### config.mk
export PLATFORM = asap7
export DESIGN_NAME = uart_fifo_system
export DESIGN_NICKNAME = d
export VERILOG_FILES = /design/src/rtl/uart_fifo_system.sv
export SDC_FILE = /design/constraint.sdc
export NUM_CORES = 1
export LEC_CHECK = 0
export ABC_CLOCK_PERIOD_IN_PS = 620
export BUFFER_PORTS_ARGS = -buffer_cell BUFx2_ASAP7_75t_R
export CAP_MARGIN = 20
export CORE_MARGIN = 1
export CORE_UTILIZATION = 40
export CORNER = TC
export DETAILED_ROUTE_END_ITERATION = 16
export GPL_ROUTABILITY_DRIVEN = 0
export PLACE_DENSITY_LB_ADDON = 0.2
export SYNTH_ARGS = -nofsm -noshare
export SYNTH_HDL_FRONTEND = slang
export SYNTH_SLANG_ARGS = --single-unit
### constraint.sdc
# times in ps, capacitances in fF
create_clock -name clk -period 620 [get_ports clk]
set_input_delay 31 -clock clk [delete_from_list [all_inputs] [get_ports clk]]
set_output_delay 31 -clock clk [all_outputs]
set_load 3 [all_outputs]
### src/rtl/uart_fifo_system.sv
// UART transmitter and receiver, each behind a small FIFO, with configurable parity and
// stop-bit count. Received bytes carry parity/framing flags; a full RX FIFO sets overrun.
module uart_fifo_system #(
  parameter int unsigned DATA_WIDTH = 8,
  parameter int unsigned BAUD_RATE  = 19200,
  parameter int unsigned CLK_FREQ   = 50_000_000,
  parameter int unsigned PARITY     = 0,
  parameter int unsigned STOP_BITS  = 1,
  parameter int unsigned FIFO_DEPTH = 4
) (
  input  logic                  clk,
  input  logic                  rstN,
  input  logic                  txByteStart,
  input  logic [DATA_WIDTH-1:0] byteForTx,
  output logic                  tx_ready,
  output logic                  tx,
  input  logic                  rx,
  output logic                  rx_ready,
  input  logic                  rx_pop,
  output logic [DATA_WIDTH-1:0] byteFromRx,
  output logic                  rx_parity_error,
  output logic                  rx_frame_error,
  output logic                  rx_overrun,
  output logic                  rx_new_byte_started
);
  localparam int unsigned BaudDiv = CLK_FREQ / BAUD_RATE;
  localparam int unsigned CntW    = $clog2(BaudDiv) + 1;
  localparam int unsigned AddrW   = $clog2(FIFO_DEPTH);
  localparam int unsigned BitW    = $clog2(DATA_WIDTH);
  localparam int unsigned EntW    = DATA_WIDTH + 2;

  localparam logic [CntW-1:0] BitEnd  = CntW'(BaudDiv - 1);
  localparam logic [CntW-1:0] HalfBit = CntW'(BaudDiv / 2);
  localparam logic [CntW-1:0] StopEnd = CntW'(STOP_BITS * BaudDiv - 1);
  localparam logic [BitW-1:0] LastBit = BitW'(DATA_WIDTH - 1);

  typedef enum logic [2:0] {StIdle, StStart, StData, StParity, StStop} state_e;

  function automatic logic par_bit(input logic [DATA_WIDTH-1:0] d);
    par_bit = (PARITY == 1) ? ^d : ~^d;
  endfunction

  // ---------------- TX FIFO ----------------
  logic [DATA_WIDTH-1:0] tx_mem_q [FIFO_DEPTH];
  logic [AddrW:0]        tx_wr_q, tx_wr_d, tx_rd_q, tx_rd_d;
  logic                  tx_full, tx_empty, tx_push, tx_pop;
  logic [DATA_WIDTH-1:0] tx_head;

  assign tx_empty = (tx_wr_q == tx_rd_q);
  assign tx_full  = (tx_wr_q[AddrW] != tx_rd_q[AddrW]) &&
                    (tx_wr_q[AddrW-1:0] == tx_rd_q[AddrW-1:0]);
  assign tx_push  = txByteStart && !tx_full;
  assign tx_ready = !tx_full;
  assign tx_head  = tx_mem_q[tx_rd_q[AddrW-1:0]];

  always_ff @(posedge clk) begin
    if (tx_push) tx_mem_q[tx_wr_q[AddrW-1:0]] <= byteForTx;
  end

  // ---------------- TX FSM ----------------
  state_e                tx_state_q, tx_state_d;
  logic [CntW-1:0]       tx_cnt_q, tx_cnt_d;
  logic [BitW-1:0]       tx_bit_q, tx_bit_d;
  logic [DATA_WIDTH-1:0] tx_shift_q, tx_shift_d;
  logic                  tx_par_q, tx_par_d;
  logic                  tx_q, tx_d;

  always_comb begin
    tx_state_d = tx_state_q;
    tx_cnt_d   = tx_cnt_q + 1'b1;
    tx_bit_d   = tx_bit_q;
    tx_shift_d = tx_shift_q;
    tx_par_d   = tx_par_q;
    tx_d       = tx_q;
    tx_pop     = 1'b0;
    case (tx_state_q)
      StIdle: begin
        tx_cnt_d = '0;
        tx_d     = 1'b1;
        tx_pop   = !tx_empty;
      end
      StStart: if (tx_cnt_q == BitEnd) begin
        tx_cnt_d   = '0;
        tx_bit_d   = '0;
        tx_state_d = StData;
        tx_d       = tx_shift_q[0];
      end
      StData: if (tx_cnt_q == BitEnd) begin
        tx_cnt_d   = '0;
        tx_shift_d = tx_shift_q >> 1;
        tx_bit_d   = tx_bit_q + 1'b1;
        tx_d       = tx_shift_q[1];
        if (tx_bit_q == LastBit) begin
          tx_state_d = (PARITY != 0) ? StParity : StStop;
          tx_d       = (PARITY != 0) ? tx_par_q : 1'b1;
        end
      end
      StParity: if (tx_cnt_q == BitEnd) begin
        tx_cnt_d   = '0;
        tx_state_d = StStop;
        tx_d       = 1'b1;
      end
      StStop: if (tx_cnt_q == StopEnd) begin
        tx_cnt_d   = '0;
        tx_state_d = StIdle;
        tx_d       = 1'b1;
        tx_pop     = !tx_empty;
      end
      default: tx_state_d = StIdle;
    endcase
    // Loading from IDLE or straight out of STOP keeps frames contiguous.
    if (tx_pop) begin
      tx_state_d = StStart;
      tx_cnt_d   = '0;
      tx_shift_d = tx_head;
      tx_par_d   = par_bit(tx_head);
      tx_d       = 1'b0;
    end
    tx_wr_d = tx_push ? tx_wr_q + 1'b1 : tx_wr_q;
    tx_rd_d = tx_pop ? tx_rd_q + 1'b1 : tx_rd_q;
  end

  always_ff @(posedge clk or negedge rstN) begin
    if (!rstN) begin
      tx_state_q <= StIdle;
      tx_cnt_q   <= '0;
      tx_bit_q   <= '0;
      tx_shift_q <= '0;
      tx_par_q   <= 1'b0;
      tx_q       <= 1'b1;
      tx_wr_q    <= '0;
      tx_rd_q    <= '0;
    end else begin
      tx_state_q <= tx_state_d;
      tx_cnt_q   <= tx_cnt_d;
      tx_bit_q   <= tx_bit_d;
      tx_shift_q <= tx_shift_d;
      tx_par_q   <= tx_par_d;
      tx_q       <= tx_d;
      tx_wr_q    <= tx_wr_d;
      tx_rd_q    <= tx_rd_d;
    end
  end

  assign tx = tx_q;

  // ---------------- RX FSM ----------------
  state_e                rx_state_q, rx_state_d;
  logic [CntW-1:0]       rx_cnt_q, rx_cnt_d;
  logic [BitW-1:0]       rx_bit_q, rx_bit_d;
  logic [DATA_WIDTH-1:0] rx_shift_q, rx_shift_d;
  logic                  rx_perr_q, rx_perr_d;
  logic                  rx_meta_q, rx_meta_d, rx_sync_q, rx_sync_d, rx_prev_q, rx_prev_d;
  logic                  rx_pulse_q, rx_pulse_d;
  logic                  rx_wr, rx_ferr;

  always_comb begin
    rx_meta_d  = rx;
    rx_sync_d  = rx_meta_q;
    rx_prev_d  = rx_sync_q;
    rx_state_d = rx_state_q;
    rx_cnt_d   = rx_cnt_q + 1'b1;
    rx_bit_d   = rx_bit_q;
    rx_shift_d = rx_shift_q;
    rx_perr_d  = rx_perr_q;
    rx_pulse_d = 1'b0;
    rx_wr      = 1'b0;
    rx_ferr    = 1'b0;
    case (rx_state_q)
      StIdle: begin
        rx_cnt_d = '0;
        if (rx_prev_q && !rx_sync_q) rx_state_d = StStart;
      end
      StStart: if (rx_cnt_q == HalfBit) begin
        rx_cnt_d = '0;
        if (rx_sync_q) begin
          rx_state_d = StIdle;
        end else begin
          rx_state_d = StData;
          rx_bit_d   = '0;
          rx_perr_d  = 1'b0;
          rx_pulse_d = 1'b1;
        end
      end
      StData: if (rx_cnt_q == BitEnd) begin
        rx_cnt_d   = '0;
        rx_shift_d = {rx_sync_q, rx_shift_q[DATA_WIDTH-1:1]};
        rx_bit_d   = rx_bit_q + 1'b1;
        if (rx_bit_q == LastBit) rx_state_d = (PARITY != 0) ? StParity : StStop;
      end
      StParity: if (rx_cnt_q == BitEnd) begin
        rx_cnt_d   = '0;
        rx_perr_d  = (rx_sync_q != par_bit(rx_shift_q));
        rx_state_d = StStop;
      end
      StStop: if (rx_cnt_q == BitEnd) begin
        rx_cnt_d   = '0;
        rx_state_d = StIdle;
        rx_wr      = 1'b1;
        rx_ferr    = !rx_sync_q;
      end
      default: rx_state_d = StIdle;
    endcase
  end

  // ---------------- RX FIFO ----------------
  logic [EntW-1:0] rx_mem_q [FIFO_DEPTH];
  logic [AddrW:0]  rx_wr_q, rx_wr_d, rx_rd_q, rx_rd_d;
  logic            rx_full, rx_empty, rx_pop_eff, rx_wr_ok, rx_drop;
  logic            rx_ovr_q, rx_ovr_d;
  logic [EntW-1:0] rx_head;

  assign rx_empty   = (rx_wr_q == rx_rd_q);
  assign rx_full    = (rx_wr_q[AddrW] != rx_rd_q[AddrW]) &&
                      (rx_wr_q[AddrW-1:0] == rx_rd_q[AddrW-1:0]);
  assign rx_pop_eff = rx_pop && !rx_empty;
  // A pop in the same cycle frees the slot for the incoming byte.
  assign rx_wr_ok   = rx_wr && (!rx_full || rx_pop_eff);
  assign rx_drop    = rx_wr && rx_full && !rx_pop_eff;
  assign rx_head    = rx_mem_q[rx_rd_q[AddrW-1:0]];

  always_comb begin
    rx_wr_d  = rx_wr_ok ? rx_wr_q + 1'b1 : rx_wr_q;
    rx_rd_d  = rx_pop_eff ? rx_rd_q + 1'b1 : rx_rd_q;
    rx_ovr_d = rx_ovr_q;
    if (rx_pop_eff) rx_ovr_d = 1'b0;
    if (rx_drop)    rx_ovr_d = 1'b1;
  end

  always_ff @(posedge clk) begin
    if (rx_wr_ok) rx_mem_q[rx_wr_q[AddrW-1:0]] <= {rx_shift_q, rx_perr_q, rx_ferr};
  end

  always_ff @(posedge clk or negedge rstN) begin
    if (!rstN) begin
      rx_meta_q  <= 1'b1;
      rx_sync_q  <= 1'b1;
      rx_prev_q  <= 1'b1;
      rx_state_q <= StIdle;
      rx_cnt_q   <= '0;
      rx_bit_q   <= '0;
      rx_shift_q <= '0;
      rx_perr_q  <= 1'b0;
      rx_pulse_q <= 1'b0;
      rx_wr_q    <= '0;
      rx_rd_q    <= '0;
      rx_ovr_q   <= 1'b0;
    end else begin
      rx_meta_q  <= rx_meta_d;
      rx_sync_q  <= rx_sync_d;
      rx_prev_q  <= rx_prev_d;
      rx_state_q <= rx_state_d;
      rx_cnt_q   <= rx_cnt_d;
      rx_bit_q   <= rx_bit_d;
      rx_shift_q <= rx_shift_d;
      rx_perr_q  <= rx_perr_d;
      rx_pulse_q <= rx_pulse_d;
      rx_wr_q    <= rx_wr_d;
      rx_rd_q    <= rx_rd_d;
      rx_ovr_q   <= rx_ovr_d;
    end
  end

  // Head entry is only presented while valid so stale slots never leak out.
  assign rx_ready            = !rx_empty;
  assign byteFromRx          = rx_ready ? rx_head[EntW-1:2] : '0;
  assign rx_parity_error     = rx_ready && rx_head[1];
  assign rx_frame_error      = rx_ready && rx_head[0];
  assign rx_overrun          = rx_ovr_q;
  assign rx_new_byte_started = rx_pulse_q;

endmodule

### asap7_excerpts/config.mk
# Excerpt of asap7/config.mk
# A value set with ?= is a default, which the design's own settings replace.
export DONT_USE_CELLS          = *x1p*_ASAP7* *xp*_ASAP7*
export DONT_USE_CELLS          += SDF* ICG*
export IO_PLACER_H             ?= M4
export IO_PLACER_V             ?= M5
export PLACE_DENSITY ?= 0.60
export MIN_ROUTING_LAYER       ?= M2
export MIN_CLK_ROUTING_LAYER   ?= M4
export MAX_ROUTING_LAYER       ?= M7
### asap7_excerpts/tech.lef
# Excerpt of asap7/lef/asap7_tech_1x_201209.lef
LAYER M1
  TYPE ROUTING ;
  DIRECTION VERTICAL ;
  PITCH 0.036 ;
  WIDTH 0.018 ;
END M1
LAYER M2
  TYPE ROUTING ;
  DIRECTION HORIZONTAL ;
  WIDTH 0.018 ;
  PITCH 0.045 0.036 ;
END M2
LAYER M3
  TYPE ROUTING ;
  DIRECTION VERTICAL ;
  PITCH 0.036 ;
  WIDTH 0.018 ;
END M3
LAYER M4
  TYPE ROUTING ;
  DIRECTION HORIZONTAL ;
  PITCH 0.048 ;
  WIDTH 0.024 ;
END M4
LAYER M5
  TYPE ROUTING ;
  DIRECTION VERTICAL ;
  PITCH 0.048 ;
  WIDTH 0.024 ;
END M5
LAYER M6
  TYPE ROUTING ;
  DIRECTION HORIZONTAL ;
  PITCH 0.064 ;
  WIDTH 0.032 ;
END M6
LAYER M7
  TYPE ROUTING ;
  DIRECTION VERTICAL ;
  PITCH 0.064 ;
  WIDTH 0.032 ;
  TYPE ROUTING ;
  DIRECTION VERTICAL ;
END M7
# Excerpt of asap7/lef/asap7sc7p5t_28_R_1x_220121a.lef
SITE asap7sc7p5t
  CLASS CORE ;
  SIZE 0.054 BY 0.270 ;
END asap7sc7p5t
### asap7_excerpts/setRC.tcl
# Excerpt of asap7/setRC.tcl
# Resistance in kohm and capacitance in fF, per um of wire. Final timing uses extracted values instead.
set_layer_rc -layer M2 -resistance 4.62311E-02 -capacitance 1.84542E-01
set_layer_rc -layer M3 -resistance 3.63251E-02 -capacitance 1.53955E-01
set_layer_rc -layer M4 -resistance 2.03083E-02 -capacitance 1.89434E-01
set_layer_rc -layer M5 -resistance 1.93005E-02 -capacitance 1.71593E-01
set_layer_rc -layer M6 -resistance 1.18619E-02 -capacitance 1.76146E-01
set_layer_rc -layer M7 -resistance 1.25311E-02 -capacitance 1.47030E-01
set_wire_rc -signal -resistance 3.23151E-02 -capacitance 1.73323E-01
set_wire_rc -clock -resistance 5.13971E-02 -capacitance 1.44549E-01
### asap7_excerpts/cells.lib
/* Parts of the Liberty data used for synthesis and timing (excerpt, values as in the source). It
   holds, for a selection of cell families, the type with the most total area after synthesis (run
   1). Some cells of the worst setup path after layout (run 1) are included. Delay tables are given
   for some arcs of that path. Units and nominal conditions, the same in each file, are given once.
   Other cells, attributes and tables are omitted. */
/* asap7/lib/NLDM/asap7sc7p5t_OA_RVT_TT_nldm_211120.lib.gz */
library (asap7sc7p5t_OA_RVT_TT_nldm_211120) {
  delay_model : table_lookup;
  capacitive_load_unit (1,ff);
  leakage_power_unit : "1pW";
  time_unit : "1ps";
  voltage_unit : "1V";
  nom_temperature : 25;
  nom_voltage : 0.7;
  operating_conditions (PVT_0P7V_25C) {
    process : 1;
    temperature : 25;
    voltage : 0.7;
  }
  cell (OA21x2_ASAP7_75t_R) {
    area : 0.10206;
    leakage_power () {
      value : 177.822;
    }
    pin (Y) {
      direction : output;
      function : "(A1 * B) + (A2 * B)";
    }
    pin (A1) {
      direction : input;
      capacitance : 0.554684;
    }
    pin (A2) {
      direction : input;
      capacitance : 0.584891;
    }
    pin (B) {
      direction : input;
      capacitance : 0.572654;
    }
  }
}
/* asap7/lib/NLDM/asap7sc7p5t_SEQ_RVT_TT_nldm_220123.lib */
library (asap7sc7p5t_SEQ_RVT_TT_nldm_220123) {
  cell (DFFASRHQNx1_ASAP7_75t_R) {
    area : 0.37908;
    leakage_power () {
      value : 288.555;
    }
    pin (QN) {
      direction : output;
      function : "IQN";
    }
    pin (CLK) {
      direction : input;
      capacitance : 0.462899;
    }
    pin (D) {
      direction : input;
      capacitance : 0.561679;
    }
    pin (RESETN) {
      direction : input;
      capacitance : 0.73979;
    }
    pin (SETN) {
      direction : input;
      capacitance : 1.07945;
    }
    ff (IQN,IQNN) {
      clear : "!SETN";
      clocked_on : "CLK";
      next_state : "!D";
      preset : "!RESETN";
    }
  }
}
/* asap7/lib/NLDM/asap7sc7p5t_SIMPLE_RVT_TT_nldm_211120.lib.gz */
library (asap7sc7p5t_SIMPLE_RVT_TT_nldm_211120) {
  lu_table_template (delay_template_7x7_x1) {
    variable_1 : input_net_transition;
    variable_2 : total_output_net_capacitance;
  }
  cell (AND4x1_ASAP7_75t_R) {
    area : 0.10206;
    pin (Y) {
      direction : output;
      function : "(A * B * C * D)";
      timing () {
        related_pin : "C";
        timing_sense : positive_unate;
        timing_type : combinational;
        cell_fall (delay_template_7x7_x1) {
          index_1 ("5, 10, 20, 40, 80, 160, 320");
          index_2 ("0.72, 1.44, 2.88, 5.76, 11.52, 23.04, 46.08");
          values ( \
            "15.4889, 18.1904, 23.1494, 32.6273, 51.3427, 88.7078, 163.328", \
            "17.2999, 20.0304, 24.949, 34.4125, 53.1423, 90.5027, 165.12", \
            "20.7976, 23.5052, 28.4402, 37.9153, 56.6586, 94.0256, 168.648", \
            "26.3969, 29.1958, 34.2099, 43.7206, 62.4845, 99.8579, 174.484", \
            "33.9494, 36.8905, 42.0446, 51.5928, 70.4404, 107.837, 182.466", \
            "43.8102, 47.0604, 52.4194, 62.1457, 80.9593, 118.422, 193.137", \
            "56.9642, 60.6823, 66.5318, 76.4579, 95.2125, 132.589, 207.328" \
          );
        }
      }
    }
    pin (A) {
      direction : input;
      capacitance : 0.59462;
    }
    pin (B) {
      direction : input;
      capacitance : 0.552521;
    }
    pin (C) {
      direction : input;
      capacitance : 0.549304;
    }
    pin (D) {
      direction : input;
      capacitance : 0.567779;
    }
  }
  cell (NAND2x1_ASAP7_75t_R) {
    area : 0.08748;
    leakage_power () {
      value : 91.2355;
    }
    pin (Y) {
      direction : output;
      function : "(!A) + (!B)";
      timing () {
        related_pin : "B";
        timing_sense : negative_unate;
        timing_type : combinational;
        cell_rise (delay_template_7x7_x1) {
          index_1 ("5, 10, 20, 40, 80, 160, 320");
          index_2 ("0.72, 1.44, 2.88, 5.76, 11.52, 23.04, 46.08");
          values ( \
            "8.419, 11.4826, 17.3441, 28.825, 51.5979, 97.0323, 187.847", \
            "10.162, 13.1686, 19.0423, 30.5922, 53.3917, 98.8044, 189.635", \
            "13.3084, 16.7799, 22.6515, 34.1504, 57.0868, 102.469, 193.251", \
            "17.7759, 22.5123, 29.8862, 41.8162, 64.6018, 110.272, 200.694", \
            "24.1527, 30.6965, 40.686, 55.8825, 79.3889, 124.63, 215.237", \
            "33.4962, 42.2914, 56.0224, 77.1194, 108.249, 155.287, 246.146", \
            "47.5216, 58.9688, 78.0247, 106.629, 149.89, 212.137, 307.112" \
          );
        }
      }
    }
    pin (A) {
      direction : input;
      capacitance : 0.990183;
    }
    pin (B) {
      direction : input;
      capacitance : 0.990331;
    }
  }
}
# --- Word level (Yosys, flattened, before mapping) ---
# Memories as Yosys holds them, arrays and structs flattened.
# Index checks and enable logic that the tools add are counted.
classes:
  eq_ne: 36
  addsub: 8
  mux: 56
  n_reduce_logical: 38
ops:
  columns: ["operator", "n"]
  rows:
  - ["two-way mux 13 bit", 4]
  - ["two-way mux 3 bit", 16]
  - ["one-hot mux 13 bit (3 select lines)", 1]
  - ["two-way mux 8 bit", 4]
  - ["one-hot mux 3 bit (5 select lines)", 2]
  - ["adder 13 x 1 -> 13 bit, second input constant", 2]
  - ["== test 13 x 12 -> 1 bit, second input constant", 2]
  - ["one-hot mux 13 bit (2 select lines)", 1]
  - ["two-way mux 1 bit", 22]
  - ["!= test 2 bit, second input constant", 10]
  - ["adder 3 x 1 -> 3 bit, second input constant", 6]
  - ["!= test 3 bit, second input constant", 5]
  - ["== test 13 x 11 -> 1 bit, second input constant", 1]
  - ["== test 3 x 2 -> 1 bit, second input constant", 4]
  - ["== test 3 bit, second input constant", 4]
  - ["one-hot mux 3 bit (2 select lines)", 2]
  - ["AND reduction 4 bit", 3]
  - ["AND reduction 6 bit", 2]
  - ["nonzero test 2 bit", 6]
  - ["logical AND 1 bit", 10]
  - ["XNOR reduction 8 bit", 1]
  - ["== test 3 x 1 -> 1 bit, second input constant", 2]
  - ["== test 3 bit", 2]
  - ["logical NOT 1 bit", 6]
  - ["other kinds (14)", 20]
totals:
  in_bits: 13
  mem_bits_rw: 72
  memories: 2
  ff_bits: 73
memory_table:
  columns: ["memory", "depth", "word_bits", "rd", "rd_ports_with_merged_regs", "wr", "line", "rtl"]
  rows:
  - ["rx_mem_q", 4, 10, 1, 0, 1, "207", "logic [EntW-1:0] rx_mem_q [FIFO_DEPTH];"]
  - ["tx_mem_q", 4, 8, 1, 0, 1, "44", "logic [DATA_WIDTH-1:0] tx_mem_q [FIFO_DEPTH];"]

# --- Logic depth before layout (Yosys ltp) ---
# Gate-level depths: netlist (run 1).
depth:
  word_depth: 7
  ltp_mapped: 9
  ltp_nobuf: 6

# --- Worst setup path after synthesis (run 1) ---
# No wires, ideal clock.
synth_timing:
  kind: "reg-to-reg"
  from: "register tx_cnt_q[0]"
  to: "register tx_rd_q[2]"
  path_stages_with_launch: 8
  t_arrival_ps: 337.1
  n_path_buf: 1
  setup_ps: 18.9
  slack_ps: 264.0
  cell_sequence: "DFFASRHQNx1 > OR3x1 > OR5x1 > OR4x2 > AO221x1 > BUFx6f > OR3x1 > XOR2x2"
synth_via:
  elab_chain_cells: 3
synth_lines:
  columns: ["element", "line", "rtl"]
  rows:
  - ["start: declaration", "62", "logic [CntW-1:0] tx_cnt_q, tx_cnt_d;"]
  - ["start signal: assignment", "135", "tx_cnt_q <= tx_cnt_d;"]
  - ["== test 13 x 12 -> 1 bit", "103", "StStop: if (tx_cnt_q == StopEnd) begin"]
  - ["two-way mux 1 bit", "103", null]
  - ["one-hot mux 1 bit (2 select lines)", "76", "case (tx_state_q)"]
  - ["end signal: assignment", "141", "tx_rd_q <= tx_rd_d;"]
  - ["end: declaration", "45", "logic [AddrW:0] tx_wr_q, tx_wr_d, tx_rd_q, tx_rd_d;"]
# No other way between the ends.
# A chain may end at the register's enable or synchronous reset.

# --- Worst setup path in the final report (run 1) ---
layout_timing:
  from: "register rx_wr_q[1]"
  to: "memory rx_mem_q[3][8] (netlist name)"
layout_via:
  elab_chain_cells: 7
  elab_cells_between_ends: 10
  cone_classes: "eq/ne: 2; mux: 2; reduce/logical: 6"
layout_lines:
  columns: ["element", "line", "rtl"]
  rows:
  - ["start: declaration", "208", "logic [AddrW:0] rx_wr_q, rx_wr_d, rx_rd_q, rx_rd_d;"]
  - ["start signal: assignment", "258", "rx_wr_q <= rx_wr_d;"]
  - ["== test 3 bit or == test 2 bit (tied branches)", "213, 215", null]
  - ["logical NOT 1 bit or logical AND 1 bit (tied branches)", "216, 214", null]
  - ["logical AND 1 bit or logical NOT 1 bit (tied branches)", "216, 218", null]
  - ["logical OR 1 bit", "218", "assign rx_wr_ok = rx_wr && (!rx_full || rx_pop_eff);"]
  - ["logical AND 1 bit", "218", null]
  - ["two-way mux 1 bit", "231", "if (rx_wr_ok) rx_mem_q[rx_wr_q[AddrW-1:0]] <= {rx_shift_q, rx_perr_q, rx_ferr};"]
  - ["two-way mux 1 bit (not written as such)", "231", null]
  - ["end: declaration", "207", null]
# Several ways; a longest one is shown, not always the timed one.

# --- Use of the excerpt's cells after synthesis (run 1) ---
synth_cells_by_type:
  columns: ["lib_cell", "n", "area_um2"]
  rows:
  - ["DFFASRHQNx1", 73, 27.673]
  - ["NAND2x1", 95, 8.311]
  - ["OA21x2", 53, 5.409]
  - ["AND4x1", 4, 0.408]
  - ["types not in the excerpt (31)", 533, 62.709]
  - ["total", 758, 104.509]

# --- Slew, load and delay along the final worst setup path (run 1) ---
# Extracted parasitics: loads include the wires, and delays are computed at the effective capacitance, not at the whole load.
layout_path_start:
  kind: "reg-to-reg"
  launch_clock_arrival_ps: 86.1
layout_path_arcs:
  columns: ["lib_cell", "arc", "edges", "wire_delay_in_ps", "input_transition_ps", "fanout", "output_load_fF", "arc_delay_ps"]
  rows:
  - ["DFFASRHQNx1", "CLK->QN", "rise->rise", 0.0, 17.3, 15, 11.27, 105.8]
  - ["XNOR2x2", "B->Y", "rise->fall", 0.5, 113.6, 2, 1.65, 51.6]
  - ["AND4x1", "C->Y", "fall->fall", 0.1, 14.4, 3, 2.60, 25.4]
  - ["OR5x1", "E->Y", "fall->fall", 0.1, 21.5, 5, 4.35, 66.3]
  - ["OR3x1", "C->Y", "fall->fall", 0.5, 43.6, 21, 19.28, 96.2]
  - ["NAND2x1", "B->Y", "fall->rise", 5.8, 147.8, 1, 0.74, 32.3]
  - ["OA21x2", "B->Y", "rise->rise", 0.1, 34.8, 1, 0.63, 26.1]
layout_path_end:
  t_arrival_ps: 497.1
  required_ps: 689.6
  slack_ps: 192.5

==> impl_metrics.json, run 1 <==
{
  "syn_avg_cell_area_um2": 0.138,
  "irDropWorstVdd_uv": 3120,
  "die_w_um": 18.2,
  "synthTopCellsByArea": "DFFASRHQNx1, DFFHQNx1, NAND2x1, OA21x2, AO21x1",
  "finClkSkew_ps": 7.21,
  "slew_violations": 0,
  "core.rowCount": 59,
  "wl_per_cell_um": 1.81,
  "yosysMostFrequentCell": "NAND2x1",
  "reg2reg_depth": 6,
  "synth_commonest_cells": "NAND2x1, INVx1, DFFASRHQNx1",
  "h-tree-depth": 4,
  "io_pins": 28,
  "fp.dieH_um": 18.2,
  "setup.worst_path.start": "rx_wr_q[1]",
  "regToRegSetupSlack_ps": 193,
  "area_delta_synth_final_pct": 13.2,
  "path_clk_slew_ps": 17,
  "core-area_um2": 256,
  "path_max_fanout": 21,
  "synth_top_area_cell": "DFFASRHQNx1",
  "totalWireLength_um": 1810,
  "grt_pass1_vias": 5799,
  "seq_area_frac_synth_pct": 46.6,
  "critPathKind": "reg2reg",
  "grt_max_degree": 52,
  "finalSetupViolations": 0,
  "startpoint_type": "flip-flop",
  "cts_tree": "built",
  "cts.root.buffer_cell": "BUFx4",
  "post-cts-setup-buffer-count": 0,
  "ys.flop_type": "DFFASRHQNx1",
  "cts_sinks": 145,
  "route.vias.total": 6718,
  "io_buffer_count": 27,
  "cts_buffers": 17,
  "min_period_ps": 427,
  "n_fill_cell": 1355,
  "cp-endpoint": "rx_mem_q[3][8]",
  "endpoint_kind": "flip-flop",
  "rr_startpoint": "rx_wr_q[1]",
  "setup_tns_ps": 0,
  "slew_headroom_pct": 25.0,
  "synth_top_area_share_pct": 26.5,
  "ys_types": 35,
  "globalRouteOverflowTotal": 0,
  "ys_async_sr_fraction_pct": 50.3,
  "synth_cells": 758,
  "p_leak_uw": 0.0959,
  "finalWorstSetupSlack_ps": 193,
  "max-cap-violations": 0,
  "hold_violations": 0,
  "reg2reg_to": "rx_mem_q[3][8]",
  "status": "finished clean",
  "crit_arrival_ps": 497,
  "antenna_cells": 0,
  "power_density_nw_per_um2": 7560,
  "via_per_inst": 6.72,
  "fmax_mhz": 2340,
  "yosysWarningCount": 1,
  "initial_core_util_pct": 40.8,
  "route.detailed.drc": 0,
  "synth_seq_cells": 145,
  "drtIter0Drc": 131,
  "min_path_type": "in2async",
  "hpwl_um": 1220,
  "die_area_um2": 330,
  "clk_latency_ps": 87,
  "tightest_slew_ps": 240,
  "clk_path_buf_depth": 2,
  "nets": 881,
  "drive_above_1_share_pct": 28.3,
  "antenna_left": 0,
  "syn_area_um2": 105,
  "place_ws_ps": 199,
  "min_period_over_period_pct": 68.9,
  "cts_resized": 0,
  "hold_buffers": 28,
  "rsz0062_at_grt": "no",
  "required_ps": 690,
  "grt_usage_pct": 6.81,
  "grt_first_pass_wirelength_um": 2890,
  "drtPass1Iterations": 4
}
cells by family (layout without fill, tap and decap cells):
| kind of cell | count (synthesis) | after routing | share of synthesized area [%] |
|---|---|---|---|
| flip-flops | 145 | 145 | 46.6 |
| AND/OR/NAND/NOR | 269 | 269 | 23.7 |
| XOR/XNOR | 30 | 30 | 4.60 |
| other | 1 | 73 | 0.0419 |
| adder cells (fa/ha/maj) | 1 | 1 | 0.126 |
| AO/OA/AOI/OAI | 184 | 184 | 18.3 |
| buffers and inverters | 128 | 179 | 6.72 |
worst max-delay path, cell delays in order, from the launching register on:
cell         delay, ps
DFFASRHQNx1        106
XNOR2x2             52
AND4x1              25
OR5x1               66
OR3x1               96
NAND2x1             32
OA21x2              26
metrics by stage:
step / hold WS, ps / power (uW) / cells / cell area [um^2] / utilization (%)
after floorplan: 4.33 / 576 / 830 / 108 / -
after global placement: 36.5 / 613 / 939 / 110 / 43.0
after detailed placement: 36.5 / 614 / 939 / 110 / 43.0
after CTS: 1.06 / 900 / 999 / 118 / 46.1
after global routing: 0.981 / 923 / 999 / 118 / 46.1
final: 1.16 / 894 / 999 / 118 / 46.1
flip-flops by register name, summed over array words and instances (netlist names):
name	flops
rx_bit_q	3
rx_cnt_q	13
rx_mem_q	40
rx_meta_q	1
rx_new_byte_started	1
rx_overrun	1
rx_perr_q	1
rx_prev_d	1
rx_prev_q	1
rx_rd_q	3
rx_shift_q	8
rx_state_q	3
rx_wr_q	3
tx	1
tx_bit_q	3
tx_cnt_q	13
tx_mem_q	32
tx_rd_q	3
tx_shift_q	8
tx_state_q	3
tx_wr_q	3
metal layers:
| layer | routed length, um | up-vias | GRT usage, % |
|---|---|---|---|
| M7 | 0 | - | 0 |
| M6 | 0 | 0 | 0 |
| M5 | 25 | 0 | 1.45 |
| M4 | 97 | 28 | 2.04 |
| M3 | 874 | 196 | 12.8 |
| M2 | 812 | 3805 | 17.2 |
| M1 | - | 2689 | - |
layout by cell type, fill, tap and decap left out, drive strengths merged, types with 17 or more instances in the layout:
cell and instances:
AO21 67, NOR2 31, XNOR2 20, OA21 53, NAND2 95, OA211 36, INV 98, TIEHI 73
OR3 23, AND2 17, DFFASRHQN 73, BUF 79, DFFHQN 72, AND3 57
power by group:
group	internal [uW]	total, uW	switching, uW
Sequential	297	332	35.4
Clock	163	285	122
Combinational	142	276	134
Total	602	894	292
worst min-delay path by stage:
stage                      to    startpoint  depth (start not counted)  slack [ps]
3_5_place_dp        rx_meta_q            rx                          1          37
4_1_cts            tx_wr_q[0]   txByteStart                          5           1
6_report         rx_cnt_q[10]          rstN                          2           1
5_1_grt        tx_mem_q[1][2]  byteForTx[2]                          4           1
2_1_floorplan       rx_meta_q          rstN                          0           4
3_3_place_gp        rx_meta_q            rx                          1          37
layout make-up:
type / instances / area, um^2 / share of cell area, %
clock buffers: 21 / 4.52 / 3.82
clock inverters: 11 / 1.50 / 1.27
inverters: 89 / 3.89 / 3.29
multi-input cells: 484 / 48.8 / 41.2
flip-flops and latches: 145 / 48.7 / 41.2
well taps: 118 / 3.44 / 2.91
tie cells: 73 / 3.19 / 2.70
repair buffers: 58 / 4.27 / 3.61
(Power assumes the default switching activity.)
==> inputs of run 2 (changes only) <==
- ABC_AREA: unset -> 1
- ABC_CLOCK_PERIOD_IN_PS: 620 -> 400
- clock period: 620 -> 400 ps (I/O delays scaled with it)
==> impl_metrics.json, run 2 <==
{
  "final_cells": 1240,
  "min_path_type": "in2reg",
  "dpl_cell_area_um2": 132,
  "layout.area.seq_um2": 48.7,
  "reg2reg_depth": 7,
  "max_stage_delay_ps": 85,
  "final_cell_mix": "NAND2x1, INVx1, OAI21x1, NOR2x1",
  "path_clk_slew_ps": 16,
  "yosysWarningCount": 1,
  "grt_first_pass_wirelength_um": 3580,
  "hpwl_um": 1530,
  "post-cts-setup-buffer-count": 0,
  "fin_hold_ws_ps": 4.36,
  "holdPathStages": 6,
  "clk_latency_ps": 85,
  "ys.flop_type": "DFFASRHQNx1",
  "crit_family": "flip-flops",
  "drive_above_1_share_pct": 21.5,
  "min_period_ps": 364,
  "finClkSkew_ps": 6.41,
  "die_w_um": 19.8,
  "synth_cells": 957,
  "startpoint_type": "flip-flop",
  "yosysMostFrequentCell": "NAND2x1",
  "m2_length_um": 943,
  "path_buf_inv": 1,
  "fp.dieH_um": 19.8,
  "crit_chain": "XOR2x2 > NOR2x1 > NAND2x1 > OA21x2 > BUFx2",
  "cp_num_cells": 5,
  "crit_arrival_ps": 344,
  "setup_tns_ps": 0,
  "syn_avg_cell_area_um2": 0.132,
  "seq_area_frac_synth_pct": 38.6,
  "cts_tree": "built",
  "synthXorXnorAreaFrac_pct": 3.82,
  "fmax_mhz": 2750,
  "synth_seq_cells": 145,
  "grt_pass1_vias": 7335,
  "cts_buffers": 17,
  "io_buffer_count": 27,
  "rsz0062_at_grt": "no",
  "cp_slowest_cell": "DFFASRHQNx1",
  "h-tree-depth": 4,
  "totalWireLength_um": 2200,
  "route.vias.total": 7830,
  "wl_per_cell_um": 1.77,
  "final_area_um2": 140,
  "via_per_inst": 6.31,
  "ys_async_sr_fraction_pct": 50.3,
  "synth_adder_area_share_pct": 0,
  "endpoint_kind": "output port",
  "synth_commonest_cells": "NAND2x1, INVx1, OAI21x1",
  "synthTopCellsByArea": "DFFASRHQNx1, DFFHQNx1, NAND2x1, OAI21x1, NOR2x1",
  "drtIter0Drc": 125,
  "synth_compound_area_share_pct": 21.3,
  "route.detailed.drc": 0,
  "place_inst": 1165,
  "p_leak_uw": 0.113,
  "path_max_fanout": 12,
  "largest_register_ffs": 40,
  "irDropWorstVdd_uv": 4160,
  "syn_area_um2": 126,
  "grt_max_degree": 28,
  "tightest_slew_ps": 135,
  "finalSetupViolations": 0,
  "regToRegSetupSlack_ps": 76,
  "synth_comb_area_leader": "simple AND/OR/NAND/NOR gates",
  "yosys.area_share.simple_pct": 27.0,
  "drtPass1Iterations": 4,
  "max-cap-violations": 0,
  "power_density_nw_per_um2": 10200,
  "wl_m3_um": 1110,
  "slew_violations": 0,
  "multi_input_area_um2": 65.7,
  "min_period_over_period_pct": 90.9,
  "area_delta_synth_final_pct": 11.4,
  "core.rowCount": 65,
  "cts.root.buffer_cell": "BUFx4",
  "io_pins": 28,
  "antenna_left": 0,
  "cts_sinks": 145,
  "critPathKind": "reg2out",
  "globalRouteOverflowTotal": 0,
  "n_fill_cell": 1671,
  "antenna_cells": 0,
  "initial_core_util_pct": 40.5,
  "hold_violations": 0,
  "slew_headroom_pct": 57.8,
  "synth_top_area_share_pct": 22.0,
  "status": "finished clean",
  "core-area_um2": 311,
  "nets": 1110,
  "wl_m4_um": 107,
  "grt_usage_pct": 7.19,
  "ys_types": 40,
  "final_common_cell": "NAND2x1",
  "die_area_um2": 390,
  "required_ps": 380,
  "synth_top_area_cell": "DFFASRHQNx1",
  "clk_path_buf_depth": 2
}
[run 2: changes by cell type in the layout (fill, tap and decap cells not counted), sizes merged, moves of 20 or more]
| cell | before | now |
|---|---|---|
| INV | 98 | 162 |
| NOR2 | 31 | 87 |
| OAI21 | 7 | 106 |
| OA211 | 36 | 0 |
| NAND2 | 95 | 163 |
| BUF | 79 | 117 |
| AND3 | 57 | 16 |
| OR3 | 23 | 3 |
[run 2: worst min-delay path: cells and delay by family]
kind,cells,cell delay [ps]
buf+inv,4,58
compound gates,1,15
simple gates,1,9
[run 2: stage by stage]
step	power [uW]	setup WS, ps	utilization [%]
after floorplan	990	104	-
final	1430	36.4	45.2
after global routing	1480	22.0	45.2
after detailed placement	1040	75.6	42.6
after global placement	1040	78.5	42.6
after CTS	1440	31.8	45.1
[run 2: cell type report]
cell class / count / area share, %
Multi-Input combinational cell: 613 / 46.8
Sequential cell: 145 / 34.7
Timing Repair Buffer: 92 / 5.13
Inverter: 155 / 4.92
Clock buffer: 25 / 3.10
Tap cell: 130 / 2.70
Tie cell: 73 / 2.27
Clock inverter: 7 / 0.415
[run 2: power by group]
| group | internal (uW) | switching (uW) |
|---|---|---|
| registers | 472 | 47.0 |
| logic | 205 | 313 |
| clock network | 222 | 173 |
[run 2: worst paths after layout]
path | end | start
max | byteFromRx[1] | rx_wr_q[0]
min | tx_mem_q[1][0] | byteForTx[0]
max reg2reg | rx_mem_q[0][1] | rx_cnt_q[1]
min reg2reg | rx_prev_d | rx_meta_q
max in group asynchronous | tx_cnt_q[4] | rstN
min in group asynchronous | tx_shift_q[6] | rstN
[run 2: logic make-up (layout without fill, tap and decap cells)]
family | count (synthesis) | after routing
buf+inv | 198 | 279
xor+xnor | 30 | 30
simple gates | 339 | 339
compound gates | 244 | 244
other cells | 1 | 73
flops | 145 | 145
[run 2: metal layers]
layer  GRT usage (%)  up-vias
M3              14.8      209
M6                 0        0
M1                 -     3226
M2              17.1     4356
M7                 0        -
M5              1.38        2
M4              1.56       37
[run 2: timing repair]
item	CTS	global route
hold buffers	42	1
hold endpoints to repair	68	1
resized for setup	0	0
==> inputs of run 3 (changes only) <==
- ABC_AREA: 1 -> unset
- CELL_PAD_IN_SITES_DETAIL_PLACEMENT: unset -> 0
- CELL_PAD_IN_SITES_GLOBAL_PLACEMENT: unset -> 2
==> impl_metrics.json, run 3 (same netlist as run 1, synthesis figures left out) <==
{
  "status": "finished clean",
  "min_period_ps": 373,
  "crit_chain": "OR3x1 > OR5x1 > OR4x2 > AO221x1 > OR3x1 > XOR2x2",
  "cp_slowest_cell": "DFFASRHQNx1",
  "final_common_cell": "NAND2x1",
  "final_util_pct": 47.7,
  "cts_sinks": 145,
  "dpl_cell_area_um2": 112,
  "hold_violations": 0,
  "startpoint_type": "flip-flop",
  "drive_above_1_share_pct": 31.1,
  "final_cells": 1035,
  "core-area_um2": 256,
  "wl_per_cell_um": 1.83,
  "finalSetupViolations": 0,
  "post-cts-setup-buffer-count": 0,
  "slew_violations": 0,
  "path_max_fanout": 10,
  "route.detailed.drc": 0,
  "power_density_nw_per_um2": 11800,
  "nets": 917,
  "rr_startpoint": "tx_cnt_q[3]",
  "route.vias.total": 6923,
  "final_area_um2": 122,
  "required_ps": 464,
  "clk_path_buf_depth": 2,
  "totalPowerFinal_uw": 1440,
  "setup.worst_path.start": "tx_cnt_q[3]",
  "antenna_left": 0,
  "max_stage_delay_ps": 72,
  "die_w_um": 18.2,
  "p_leak_uw": 0.101,
  "place_inst": 956,
  "fmax_mhz": 2680,
  "rsz0062_at_grt": "no",
  "io_buffer_count": 27,
  "grt_max_degree": 42,
  "setup_tns_ps": 0,
  "crit_arrival_ps": 437,
  "cts_tree": "built",
  "min_path_type": "in2async",
  "irDropWorstVdd_uv": 5680,
  "grt_usage_pct": 7.31,
  "path_common_cell": "OR3x1",
  "endpoint_kind": "flip-flop",
  "finClkSkew_ps": 8.22,
  "die_area_um2": 330,
  "io_pins": 28,
  "cts_resized": 0,
  "hold_buffers": 46,
  "critPathKind": "reg2reg",
  "tightest_slew_ps": 136,
  "grt_pass1_vias": 6541,
  "globalRouteOverflowTotal": 0,
  "hpwl_um": 1310,
  "m2_length_um": 802,
  "drtPass1Iterations": 4,
  "min_period_over_period_pct": 93.1,
  "wl_m3_um": 971,
  "max-cap-violations": 0,
  "cts.root.buffer_cell": "BUFx4",
  "area_delta_synth_final_pct": 16.9,
  "clk_latency_ps": 88,
  "grt_first_pass_wirelength_um": 3140,
  "final_cell_mix": "NAND2x1, INVx1, BUFx2, DFFASRHQNx1, TIEHIx1",
  "drtIter0Drc": 143,
  "largest_register_ffs": 40,
  "slew_headroom_pct": 57.6,
  "h-tree-depth": 4,
  "core.rowCount": 59,
  "totalWireLength_um": 1900,
  "via_per_inst": 6.69,
  "wl_m4_um": 89,
  "fp.dieH_um": 18.2,
  "cts_buffers": 17,
  "antenna_cells": 0,
  "initial_core_util_pct": 40.8,
  "path_clk_slew_ps": 19
}
==> run 3: changes by cell type in the layout (fill, tap and decap cells not counted), moves of 11 or more <==
cell,delta
NAND2x1,-62
OAI21x1,-99
XNOR2x2,+11
NOR3x1,-18
XOR2x2,-11
AND3x1,+41
OA211x2,+36
OR3x1,+20
NOR2x1,-48
NAND3x1,-16
OA21x2,+12
INVx1,-62
==> run 3: final timing paths <==
kind	end	slack, ps	cells past startpoint
max in group asynchronous	rx_meta_q	307	5
worst min-delay path	tx_cnt_q[6]	1	5
worst max register to register	tx_rd_q[2]	27	6
worst min register to register	rx_prev_d	52	1
min in group clk	rx_rd_q[0]	7	5
worst max-delay path	tx_rd_q[2]	27	6
==> run 3: cell type report <==
class	instances	area, um^2
clock buffers	21	4.80
repair buffers	94	7.20
tie cells	73	3.19
clock inverters	11	2.22
multi-input cells	484	48.8
fillers	1322	134
inverters	89	3.89
flip-flops and latches	145	48.7
well taps	118	3.44
==> run 3: layer usage <==
metal	part of all wire, %	GRT usage (%)	vias to the layer above
M7	0	0	-
M6	0	0	0
M1	-	-	2761
M4	4.7	1.76	27
M3	51	15.2	210
M5	1.7	1.72	0
M2	42	16.9	3925
==> run 3: stage by stage <==
stage	hold WS (ps)	setup WS, ps
final	0.957	27.4
after floorplan	-6.67	44.0
after global routing	3.70	20.7
after CTS	0.141	29.0
after global placement	25.5	40.7
after detailed placement	26.2	38.3
==> run 3: critical path, delay by kind of cell (launching register included) <==
| family | cells | cell delay [ps] |
|---|---|---|
| AO/OA/AOI/OAI | 1 | 56 |
| AND/OR/NAND/NOR | 4 | 184 |
| XOR/XNOR | 1 | 35 |
| flip-flops | 1 | 72 |
==> run 3: power breakdown <==
| part | switching, uW | leakage [uW] | total [uW] | internal (uW) |
|---|---|---|---|---|
| clock network | 200 | 0.00886 | 473 | 272 |
| logic | 229 | 0.0650 | 470 | 242 |
| registers | 42.6 | 0.0271 | 502 | 459 |
